--- config.mk ---
export PLATFORM = ihp-sg13g2
export DESIGN_NAME = edge_event_detector
export DESIGN_NICKNAME = d
export VERILOG_FILES = /design/src/rtl/edge_event_detector.sv
export SDC_FILE = /design/constraint.sdc
export NUM_CORES = 1
export LEC_CHECK = 0
export CAP_MARGIN = 20
export CELL_PAD_IN_SITES_DETAIL_PLACEMENT = 1
export CELL_PAD_IN_SITES_GLOBAL_PLACEMENT = 1
export CORE_ASPECT_RATIO = 0.9
export CORE_MARGIN = 17
export CORE_UTILIZATION = 35
export CTS_CLUSTER_SIZE = 4
export DETAILED_ROUTE_END_ITERATION = 7
export DONT_BUFFER_PORTS = 1
export GPL_TIMING_DRIVEN = 0
export MAX_ROUTING_LAYER = Metal4
export PLACE_DENSITY = 0.72
export SLEW_MARGIN = 10
export SYNTH_ARGS = -nofsm -noshare
export SYNTH_HDL_FRONTEND = slang
export SYNTH_SLANG_ARGS = --single-unit
--- constraint.sdc ---
create_clock -name clk -period 1.6 [get_ports clk]
set_input_delay 0.08 -clock clk [delete_from_list [all_inputs] [get_ports clk]]
set_output_delay 0.08 -clock clk [all_outputs]
set_load 0.01 [all_outputs]
--- src/rtl/edge_event_detector.sv ---
// Multi-channel edge detector: synchronise, glitch-filter and report rise/fall pulses,
// with mode-selected events feeding per-channel sticky flags and a shared saturating counter.
module edge_event_detector #(
  parameter int unsigned CH          = 8,
  parameter int unsigned SYNC_STAGES = 2,
  parameter int unsigned FILT_CYC    = 4,
  parameter int unsigned CNT_W       = 8
) (
  input  logic             clk,
  input  logic             rst,
  input  logic [CH-1:0]    sig,
  input  logic [1:0]       mode,
  input  logic [CH-1:0]    clr,
  input  logic             cnt_clr,
  output logic [CH-1:0]    level,
  output logic [CH-1:0]    pe,
  output logic [CH-1:0]    ne,
  output logic [CH-1:0]    ev,
  output logic             ev_any,
  output logic [CH-1:0]    sticky,
  output logic [CNT_W-1:0] ev_cnt
);

  localparam int unsigned FC_W  = $clog2(FILT_CYC + 1);
  localparam int unsigned PC_W  = $clog2(CH + 1);
  localparam int unsigned SUM_W = CNT_W + PC_W;
  localparam logic [FC_W-1:0]  FC_LAST = FC_W'(FILT_CYC - 1);
  localparam logic [SUM_W-1:0] CNT_MAX = SUM_W'({CNT_W{1'b1}});

  logic [CH-1:0]    sync_q [SYNC_STAGES];
  logic [CH-1:0]    s;
  logic [FC_W-1:0]  fc [CH];
  logic [PC_W-1:0]  ev_pop;
  logic [SUM_W-1:0] cnt_sum;
  logic [CNT_W-1:0] cnt_nxt;

  // Plain flop chain; no logic between stages.
  always_ff @(posedge clk) begin
    if (rst) begin
      for (int j = 0; j < int'(SYNC_STAGES); j++) sync_q[j] <= '0;
    end else begin
      sync_q[0] <= sig;
      for (int j = 1; j < int'(SYNC_STAGES); j++) sync_q[j] <= sync_q[j-1];
    end
  end

  assign s = sync_q[SYNC_STAGES-1];

  // A level change is accepted only after FILT_CYC consecutive differing samples.
  always_ff @(posedge clk) begin
    if (rst) begin
      for (int i = 0; i < int'(CH); i++) fc[i] <= '0;
      level <= '0;
      pe    <= '0;
      ne    <= '0;
    end else begin
      pe <= '0;
      ne <= '0;
      for (int i = 0; i < int'(CH); i++) begin
        if (s[i] == level[i]) begin
          fc[i] <= '0;
        end else if (fc[i] == FC_LAST) begin
          level[i] <= s[i];
          fc[i]    <= '0;
          pe[i]    <= s[i];
          ne[i]    <= ~s[i];
        end else begin
          fc[i] <= fc[i] + FC_W'(1);
        end
      end
    end
  end

  assign ev     = (pe & {CH{mode[0]}}) | (ne & {CH{mode[1]}});
  assign ev_any = |ev;

  always_comb begin
    ev_pop = '0;
    for (int i = 0; i < int'(CH); i++) ev_pop = ev_pop + PC_W'(ev[i]);
  end

  // Widened add then clamp; a clear still keeps this cycle's events.
  always_comb begin
    cnt_sum = (cnt_clr ? '0 : SUM_W'(ev_cnt)) + SUM_W'(ev_pop);
    cnt_nxt = (cnt_sum > CNT_MAX) ? {CNT_W{1'b1}} : cnt_sum[CNT_W-1:0];
  end

  always_ff @(posedge clk) begin
    if (rst) begin
      sticky <= '0;
      ev_cnt <= '0;
    end else begin
      sticky <= ev | (sticky & ~clr);
      ev_cnt <= cnt_nxt;
    end
  end

endmodule

==> results of run 1 <==
## critical path: cells and delay by family, from the launching register on
family | cells | cell delay [ns]
compound gates | 6 | 0.79
buf+inv | 3 | 0.29
flops | 1 | 0.22
simple gates | 4 | 0.48
## synthesized netlist by cell type, drive strengths merged (4+ instances only)
library cell	number
dfrbpq	80
nand4	4
nor2	15
nor2b	28
nand3	11
a21oi	35
a21o	5
and2	9
a22oi	11
nand2	28
and4	5
and3	11
nor3	5
buf	15
xor2	10
nor4	18
o21ai	16
a221oi	4
nand2b	27
inv	12
xnor2	10
## report_power, final
group          switching (mW)  internal [mW]
Clock                   0.675           1.59
Sequential            0.00779           2.73
Combinational          0.0635         0.0548
## flip-flops by register name (all words and copies together), names as in the netlist
signal	count
level	8
sync_q	16
fc	24
ev_cnt	8
pe	8
ne	8
sticky	8
## final timing paths
kind,from,end,cells past startpoint
worst max register to register,pe[0]$_SDFF_PP0_,ev_cnt[5]$_SDFF_PP0_,13
worst max-delay path,pe[0]$_SDFF_PP0_,ev_cnt[5]$_SDFF_PP0_,13
worst min-delay path,cnt_clr,ev_cnt[3]$_SDFF_PP0_,3
worst min register to register,sync_q[0][2]$_SDFF_PP0_,sync_q[0][10]$_SDFF_PP0_,1
## cells by family (layout without fill, tap and decap cells)
family | after synthesis | in the layout | share of synthesized area (%)
AND/OR/NAND/NOR | 166 | 166 | 23.2
flip-flops | 80 | 80 | 57.8
AO/OA/AOI/OAI | 71 | 71 | 10.6
buffers and inverters | 27 | 117 | 3.72
XOR/XNOR | 20 | 20 | 4.28
other | 1 | 80 | 0.107
multiplexers | 1 | 1 | 0.268
## stage by stage
step / power, mW / hold WS (ns) / util, %
after detailed placement: 2.85 / 0.172 / 39.7
after global routing: 5.26 / 0.0527 / 47.5
after floorplan: 2.83 / 0.170 / -
final: 5.13 / 0.0547 / 47.5
after global placement: 2.84 / 0.171 / 39.3
after CTS: 5.16 / 0.0196 / 47.2
## cell type report
| type | instances | area, µm² |
|---|---|---|
| clock buffers | 31 | 851 |
| fillers | 1240 | 9850 |
| tie cells | 80 | 581 |
| plain buffers | 13 | 140 |
| multi-input cells | 258 | 2660 |
| inverters | 12 | 68.9 |
| repair buffers | 61 | 673 |
| flip-flops and latches | 80 | 3930 |
## per-layer routing
metal / share of wire, % / GRT usage, %
Metal2: 58 / 17.7
Metal3: 41 / 9.40
Metal4: 0.63 / 0
Metal5: 0 / -
## timing repair
item                                    4_1_cts  5_1_grt
hold endpoints to repair                     23        1
setup buffers                                28        3
endpoints found under the setup margin        8        8
pin swaps                                    21       14
resized for setup                            20        4
hold buffers                                 17        1
==> results by group, run 1 <==
Timing
  • Final min period: 1.93 ns
  • Max-fanout violation count: 1
  • Setup ws final: -0.331 ns
  • Final Setup Violations: 8
  • Setup TNS: -2.46 ns
  • Max-slew headroom: 89.1%
  • Fin crit share: 121%
  • FMAX: 518 MHz
  • RSZ-0062 raised after global routing: yes
  • Slew Viols, Final: 0
  • Worst Tran Pin Value: 0.273 ns
  • Hold Vio Cnt, Final: 0
  • Fin Clk Skew: 0.00788 ns

Clocking
  • Worst skew pair latency: 0.29 ns
  • Cts bufs inserted: 17
  • CTS tree: done
  • CTS sink cnt: 80
  • Clock transition at path regs: 0.03 ns
  • Root Buffer: buf_8
  • H-tree levels: 4
  • CTS max path bufs: 2

Worst setup path
  • CP max FO: 8
  • Critical path required time: 1.75 ns
  • Max stage delay on crit path: 0.22 ns
  • Worst setup EP type: flip-flop
  • Setup crit start kind: flip-flop
  • WS Path Type: reg -> reg
  • Slowest library cell on the worst path: dfrbpq_2
  • Worst EP arrival: 2.08 ns
  • Crit path cell chain: a22oi_1 -> a21o_1 -> o21ai_1 -> buf_4 -> buf_8 -> nand3_1 -> a221oi_1 -> nand3_1 -> a21oi_1 -> or4_1 -> buf_8 -> nand2b_1 -> a221oi_1
  • R2r setup slk: -0.33 ns

Synth
  • Synth top area share: 57.8%
  • Synth area leader: dfrbpq_1
  • Synth Warn #: 1
  • Synth Area per Inst: 18.5 µm²
  • Mapped Cells: 366
  • Mapped Area: 6780 µm²
  • Number of synthesized register bits: 80
  • Ys flop type: dfrbpq_1
  • Register area share after synthesis: 57.8%
  • Yosys cell types: 34
  • Ranking of synthesized cells by area: dfrbpq_1, a21oi_1, nor2b_1

Floorplanning
  • Die W: 181 µm
  • Starting density of the core: 36.1%
  • Die area: 30000 µm²
  • Die Y: 166 µm
  • Ports: 70
  • Core region area: 18800 µm²
  • TAP cells: 0
  • Rows: 34

Place
  • Port-buffer cells: 0
  • Post-DP Area: 7450 µm²
  • GP Congestion: 0.612
  • Hpwl dp: 10.5 mm
  • DP Worst Slack: -0.918 ns
  • Post-Place Cells: 457

Routing
  • Routed wire length per instance: 26.5 µm
  • Vias per std cell: 5.60
  • Detailed-routing wirelength on Metal2: 8.28 mm
  • Pre-antenna DRT Iters: 4
  • Antenna-violating nets left: 0
  • Via count: 2997
  • DR WL Metal4: 90 µm
  • Routed Metal3 length: 5.80 mm
  • Routed wire length: 14.2 mm
  • Iter 0 DRT Violations: 115
  • DRC viols: 0

GRT
  • GRT Total Usage: 9.06%
  • Global-route congestion overflow total: 0
  • Vias in the first global route: 3126
  • Largest net degree at the start of global routing: 17
  • Initial antenna violation count: 0
  • First-pass GRT wire length: 21.8 mm

Power
  • Max VDD drop: 0.0358 V
  • Leakage: 622 nW
  • Pwr Density: 576 nW/µm²

Final layout
  • Share of cells above drive strength 1: 10.7%
  • Most frequent cells in the layout: tiehi, dfrbpq_1, buf_1
  • Post-route cell area: 8900 µm²
  • Layout area overhead: 31.3%
  • Fin nets: 544
  • Non-Filler Instances: 535
  • Ant diodes: 0
  • Most common cell after layout, fill and taps aside: tiehi

Worst hold path
  • Hold Crit Class: in -> reg

Job
  • # Max-Cap Violations: 0

Run status
  • Status: finished, violations left
  • Failing checks: fanout limit, setup timing
Power figures use the tool's default switching activity.
==> run 2: changes to the inputs <==
- RECOVER_POWER: not set -> 50
- REMOVE_ABC_BUFFERS: not set -> 1
==> run 2 against run 1 <==
  * Setup slack worse by 0.040 ns
  * Critical path type unchanged
  * Count of clock-buffer cells in the layout is 14 lower
  * Global-route usage is 0.12 points higher
  * Power is 2.7% lower
  * Sequential power hardly changed
  * The flow finishes with violations (hold timing, fanout limit, setup timing)
  * Cell count is 0.75% higher
  * Largest power group unchanged
  * Combinational power is 21% lower
  * First-iteration DRC count is 7.8% higher
  * Largest cell class unchanged
  * Cell area is 4.0% higher
  * Highest routed layer unchanged
  * Critical path depth is 1 lower
  * Flip-flop and latch count stayed put
==> results by group, run 2 (synthesis results as in run 1) <==
Floorplanning
  • Die W: 181 µm
  • Die area: 30000 µm²
  • Starting density of the core: 36.1%
  • TAP cells: 0
  • Ports: 70
  • Rows: 34
  • Die Y: 166 µm
  • Core region area: 18800 µm²

Power
  • Int Power: 4.28 mW
  • Combinational group share of total power: 1.9%
  • Leakage: 608 nW
  • Max VDD drop: 0.00548 V
  • Tot Pwr: 4.99 mW
  • Pwr Density: 539 nW/µm²
  • Clock share of power: 43.2%
  • Switching power share of the total: 14.2%
  • Flop pwr share: 54.9%
  • Net Switching: 0.706 mW

Clocking
  • CTS max path bufs: 2
  • CTS sink cnt: 80
  • Worst skew pair latency: 0.29 ns
  • Post-CTS Hold Buffers: 65
  • H-tree levels: 4
  • Cts bufs inserted: 17
  • CTS tree: done
  • Clock transition at path regs: 0.03 ns
  • Root Buffer: buf_8

Worst hold path
  • Worst Hold Path EP: ev_cnt[1]$_SDFF_PP0_
  • WHS Path Cells: 1
  • Hold path startpoint: rst
  • Hold Crit Class: in -> reg

Final layout
  • Share of cells above drive strength 1: 8.16%
  • Fin nets: 562
  • Largest register FFs: 24
  • Ant diodes: 0
  • Layout area overhead: 36.6%
  • Biggest register: fc
  • Most frequent cells in the layout: tiehi, dfrbpq_1, dlygate4sd3_1
  • Largest registers: fc: 24 flops, sync_q: 16 flops
  • Final Util: 49.4%
  • Most common cell after layout, fill and taps aside: tiehi

Routing
  • Pre-antenna DRT Iters: 4
  • DRC viols: 0
  • Iter 0 DRT Violations: 124
  • Routed wire length per instance: 26.3 µm
  • Routed wire length: 14.2 mm
  • Antenna-violating nets left: 0
  • Vias per std cell: 5.49
  • Via count: 2959

Timing
  • RSZ-0062 raised after global routing: yes
  • Max-slew headroom: 89.8%
  • Final min period: 1.97 ns
  • Fin crit share: 123%
  • Setup ws final: -0.371 ns
  • Fin Clk Skew: 0.00499 ns
  • Worst Tran Pin Value: 0.257 ns
  • Max-fanout violation count: 1
  • Slew Viols, Final: 0
  • Final Setup Violations: 8
  • Hold Vio Cnt, Final: 4
  • Hold Worst Slack: -0.154 ns
  • FMAX: 507 MHz

GRT
  • Metal4 usage: 0%
  • Gr busiest metal: Metal2
  • Largest net degree at the start of global routing: 62
  • First-pass GRT wire length: 22.6 mm
  • Initial antenna violation count: 0
  • Metal3 usage: 8.52%
  • Grt Metal2 use: 19.2%
  • Vias in the first global route: 3283
  • GRT Total Usage: 9.18%
  • Global-route congestion overflow total: 0

Worst setup path
  • R2r endpoint: ev_cnt[3]$_SDFF_PP0_
  • R2r startpoint: pe[0]$_SDFF_PP0_
  • Slowest library cell on the worst path: or4_1
  • Worst EP arrival: 2.14 ns
  • Crit path buf inv count: 2
  • Setup crit start kind: flip-flop
  • Crit path cell chain: a22oi_1 -> a21o_1 -> o21ai_1 -> buf_2 -> nand3_1 -> and4_1 -> nor4_2 -> a21oi_1 -> or4_1 -> buf_8 -> xnor2_1 -> a21oi_2
  • Max stage delay on crit path: 0.26 ns
  • WS Path Type: reg -> reg
  • Critical path required time: 1.77 ns
  • Worst path top cell family by delay: simple AND/OR/NAND/NOR gates
  • R2R cell count: 12
  • R2r setup slk: -0.37 ns
  • Worst setup EP type: flip-flop
  • CP max FO: 8

Place
  • Port-buffer cells: 0
  • Hpwl dp: 8.95 mm
  • GP Congestion: 0.592

Run status
  • Status: finished, violations left
  • Failing checks: hold timing, fanout limit, setup timing

Job
  • # Max-Cap Violations: 0
run 2: worst max-delay path by stage:
stage,depth (start not counted),slack (ns),end,startpoint
4_1_cts,14,-0.32,ev_cnt[6]$_SDFF_PP0_,pe[0]$_SDFF_PP0_
6_report,12,-0.37,ev_cnt[3]$_SDFF_PP0_,pe[0]$_SDFF_PP0_
3_5_place_dp,12,-0.74,ev_cnt[3]$_SDFF_PP0_,pe[0]$_SDFF_PP0_
3_3_place_gp,10,-0.59,ev_cnt[6]$_SDFF_PP0_,pe[0]$_SDFF_PP0_
5_1_grt,13,-0.54,ev_cnt[3]$_SDFF_PP0_,ne[0]$_SDFF_PP0_
2_1_floorplan,10,-0.28,ev_cnt[3]$_SDFF_PP0_,pe[0]$_SDFF_PP0_
run 2: layout make-up:
class                      instances  area (µm²)
fill                            1233        9490
tie                               80         581
clock buffer                      17         749
timing repair buffer              92        1290
sequential                        80        3930
inverter                          12        67.1
multi-input combinational        258        2640
run 2: metrics by stage:
step                      cells  setup TNS (ns)  worst slack, ns  hold WS [ns]  area, µm²
after CTS                   538           -2.34           -0.323        -0.139       9240
after global placement      430           -4.44           -0.594         0.164       7170
after floorplan             430           -1.83           -0.276         0.130       7170
after global routing        539           -4.01           -0.538        -0.144       9260
final                       539           -2.69           -0.371        -0.154       9260
after detailed placement    434           -5.32           -0.735         0.164       7190
run 2: power by group through the flow:
| stage | Sequential, mW | Combinational (mW) | Clock, mW |
|---|---|---|---|
| floorplan | 2.76 | 0.0457 | 0 |
| finish | 2.74 | 0.0937 | 2.16 |
| detailed placement | 2.76 | 0.0493 | 0 |
| CTS | 2.74 | 0.0879 | 2.21 |
| global placement | 2.76 | 0.0475 | 0 |
| global route | 2.74 | 0.103 | 2.29 |
run 2: repair_timing:
| item | 4_1_cts | 5_1_grt |
|---|---|---|
| resized for setup | 17 | 2 |
| setup buffers | 22 | 3 |
| setup endpoints to repair | 8 | 8 |
| hold endpoints to repair | 78 | 4 |
| pin swaps | 19 | 14 |
run 2: layer usage:
layer | wire length (µm) | up-vias
Metal1 | - | 1608
Metal2 | 9070 | 1322
Metal3 | 5040 | 29
Metal4 | 84 | 0
Metal5 | 0 | -
==> run 3: changes to the inputs <==
- CAP_MARGIN: 20 -> not set
- CORE_ASPECT_RATIO: 0.9 -> 1.4
- PLACE_DENSITY: 0.72 -> 0.73
==> run 3 against run 2 <==
  * The flow still finishes with violations (hold timing, fanout limit, setup timing)
  * Cell count fell by 0.56%
  * Count of clock-buffer cells in the layout did not move
  * Critical path type unchanged
  * Critical endpoint is now ev_cnt[4]$_SDFF_PP0_
  * Sequential share of layout area barely moved
  * Wire length fell by 1.5%
  * Non-clock buffer count fell by 3
  * Fmax rose by 1.0%
  * Hold slack improved by 0.12 ns
  * Setup slack improved by 0.020 ns
==> results by group, run 3 (synthesis results as in run 1) <==
Worst setup path
  • R2r startpoint: ne[3]$_SDFF_PP0_
  • WS Path Type: reg -> reg
  • Setup crit start kind: flip-flop
  • Critical path required time: 1.78 ns
  • Crit path cell chain: a22oi_1 -> buf_2 -> or3_1 -> buf_8 -> a21oi_2 -> nor3_1 -> nor4_2 -> a21oi_2 -> or4_1 -> buf_8 -> a21oi_1 -> nor3_2
  • R2r endpoint: ev_cnt[4]$_SDFF_PP0_
  • Worst EP arrival: 2.13 ns
  • Worst path top cell family by delay: simple AND/OR/NAND/NOR gates
  • Slowest library cell on the worst path: or4_1
  • R2r setup slk: -0.35 ns
  • Max stage delay on crit path: 0.26 ns
  • R2R cell count: 12
  • Crit path buf inv count: 3
  • CP max FO: 8
  • Worst setup EP type: flip-flop

Place
  • Port-buffer cells: 0
  • DP Worst Slack: -0.783 ns
  • Hpwl dp: 9.42 mm
  • GP Congestion: 0.622

Run status
  • Status: finished, violations left
  • Failing checks: hold timing, fanout limit, setup timing

Timing
  • Setup ws final: -0.351 ns
  • Final min period: 1.95 ns
  • Final Setup Violations: 8
  • Fin crit share: 122%
  • Slew Viols, Final: 0
  • RSZ-0062 raised after global routing: yes
  • FMAX: 512 MHz
  • Hold Vio Cnt, Final: 6
  • Fin Clk Skew: 0.00500 ns
  • Worst Tran Pin Value: 0.248 ns
  • Hold Worst Slack: -0.0296 ns
  • Max-fanout violation count: 1
  • Max-slew headroom: 90.1%

GRT
  • Global-route congestion overflow total: 0
  • Metal3 usage: 8.38%
  • Vias in the first global route: 3069
  • Gr busiest metal: Metal2
  • Largest net degree at the start of global routing: 62
  • GRT Total Usage: 9.07%
  • First-pass GRT wire length: 21.6 mm
  • Grt Metal2 use: 18.9%
  • Metal4 usage: 0.154%
  • Initial antenna violation count: 0

Final layout
  • Largest register FFs: 24
  • Layout area overhead: 36.7%
  • Share of cells above drive strength 1: 8.58%
  • Fin nets: 559
  • Largest registers: fc: 24 flops, sync_q: 16 flops
  • Ant diodes: 0
  • Layout fillers: 1245
  • Most frequent cells in the layout: tiehi, dfrbpq_1, dlygate4sd3_1
  • Biggest register: fc
  • Most common cell after layout, fill and taps aside: tiehi

Floorplanning
  • Die Y: 199 µm
  • Ports: 70
  • Starting density of the core: 35.6%
  • Core region area: 19000 µm²
  • TAP cells: 0
  • Rows: 43
  • Die W: 152 µm
  • Die area: 30100 µm²

Routing
  • Iter 0 DRT Violations: 149
  • Routed wire length per instance: 26.1 µm
  • Antenna-violating nets left: 0
  • Via count: 2993
  • Vias per std cell: 5.58
  • Routed wire length: 14.0 mm
  • Pre-antenna DRT Iters: 4
  • DRC viols: 0

Clocking
  • CTS max path bufs: 2
  • Worst skew pair latency: 0.30 ns
  • Clock transition at path regs: 0.03 ns
  • H-tree levels: 4
  • Root Buffer: buf_8
  • CTS tree: done
  • CTS sink cnt: 80
  • Cts bufs inserted: 17

Power
  • Max VDD drop: 0.00608 V
  • Leakage: 626 nW
  • Pwr Density: 535 nW/µm²

Job
  • # Max-Cap Violations: 0

Worst hold path
  • Hold path startpoint: rst
  • WHS Path Cells: 2
  • Hold Crit Class: in -> reg
  • Worst Hold Path EP: fc[1][10]$_SDFF_PP0_
[run 3: cell count changes in the layout (fill, tap and decap cells not counted), sizes merged]
cell	previous run	this run
buf	44	42
dlygate4sd3	65	64
[run 3: worst max path at each step]
stage                                 from              endpoint  slack [ns]  cells past startpoint
after floorplan           pe[0]$_SDFF_PP0_  ev_cnt[3]$_SDFF_PP0_       -0.28                     10
after global placement    pe[0]$_SDFF_PP0_  ev_cnt[3]$_SDFF_PP0_       -0.66                     10
after detailed placement  ne[0]$_SDFF_PP0_  ev_cnt[6]$_SDFF_PP0_       -0.78                     12
after CTS                 pe[0]$_SDFF_PP0_  ev_cnt[6]$_SDFF_PP0_       -0.29                     13
after global routing      pe[0]$_SDFF_PP0_  ev_cnt[6]$_SDFF_PP0_       -0.47                     14
final                     ne[3]$_SDFF_PP0_  ev_cnt[4]$_SDFF_PP0_       -0.35                     12
[run 3: timing repair]
item	4_1_cts	5_1_grt
hold endpoints to repair	72	4
gates resized for setup	21	2
setup buffers	20	3
pin swaps	18	6
setup endpoints to repair	8	8
hold buffers	63	1
[run 3: area by class of cell]
cell class | count | area (µm²) | share of cell area, %
Clock buffer | 17 | 749 | 8.09
Sequential cell | 80 | 3930 | 42.4
Timing Repair Buffer | 89 | 1290 | 13.9
Tie cell | 80 | 581 | 6.27
Multi-Input combinational cell | 258 | 2640 | 28.5
Inverter | 12 | 68.9 | 0.745
[run 3: report_power, final]
group | internal (mW) | switching [mW]
clock network | 1.49 | 0.625
registers | 2.73 | 0.00722
logic | 0.0560 | 0.0371
[run 3: worst reg2reg max path, stage delays in order (launching register included)]
cell and delay [ns]:
dfrbpq_1 0.22, a22oi_1 0.10, buf_2 0.13, or3_1 0.19
buf_8 0.09, a21oi_2 0.12, nor3_1 0.07, nor4_2 0.24
a21oi_2 0.12, or4_1 0.26, buf_8 0.11, a21oi_1 0.13
nor3_2 0.07
[run 3: per-layer routing]
metal | wire length (µm) | share of wire, % | vias to the layer above
Metal5 | 0 | 0 | -
Metal4 | 314 | 2.2 | 0
Metal3 | 5100 | 36 | 43
Metal2 | 8560 | 61 | 1346
Metal1 | - | - | 1604
[run 3: stage by stage]
step / instances / area [µm²] / TNS (ns) / util (%) / power (mW)
4_1_cts: 533 / 9220 / -2.07 / 48.4 / 4.99
6_report: 536 / 9260 / -2.40 / 48.6 / 4.95
3_3_place_gp: 430 / 7170 / -4.99 / 37.6 / 2.81
5_1_grt: 536 / 9260 / -3.39 / 48.6 / 5.09
3_5_place_dp: 434 / 7190 / -5.69 / 37.8 / 2.81
2_1_floorplan: 430 / 7170 / -1.83 / - / 2.81
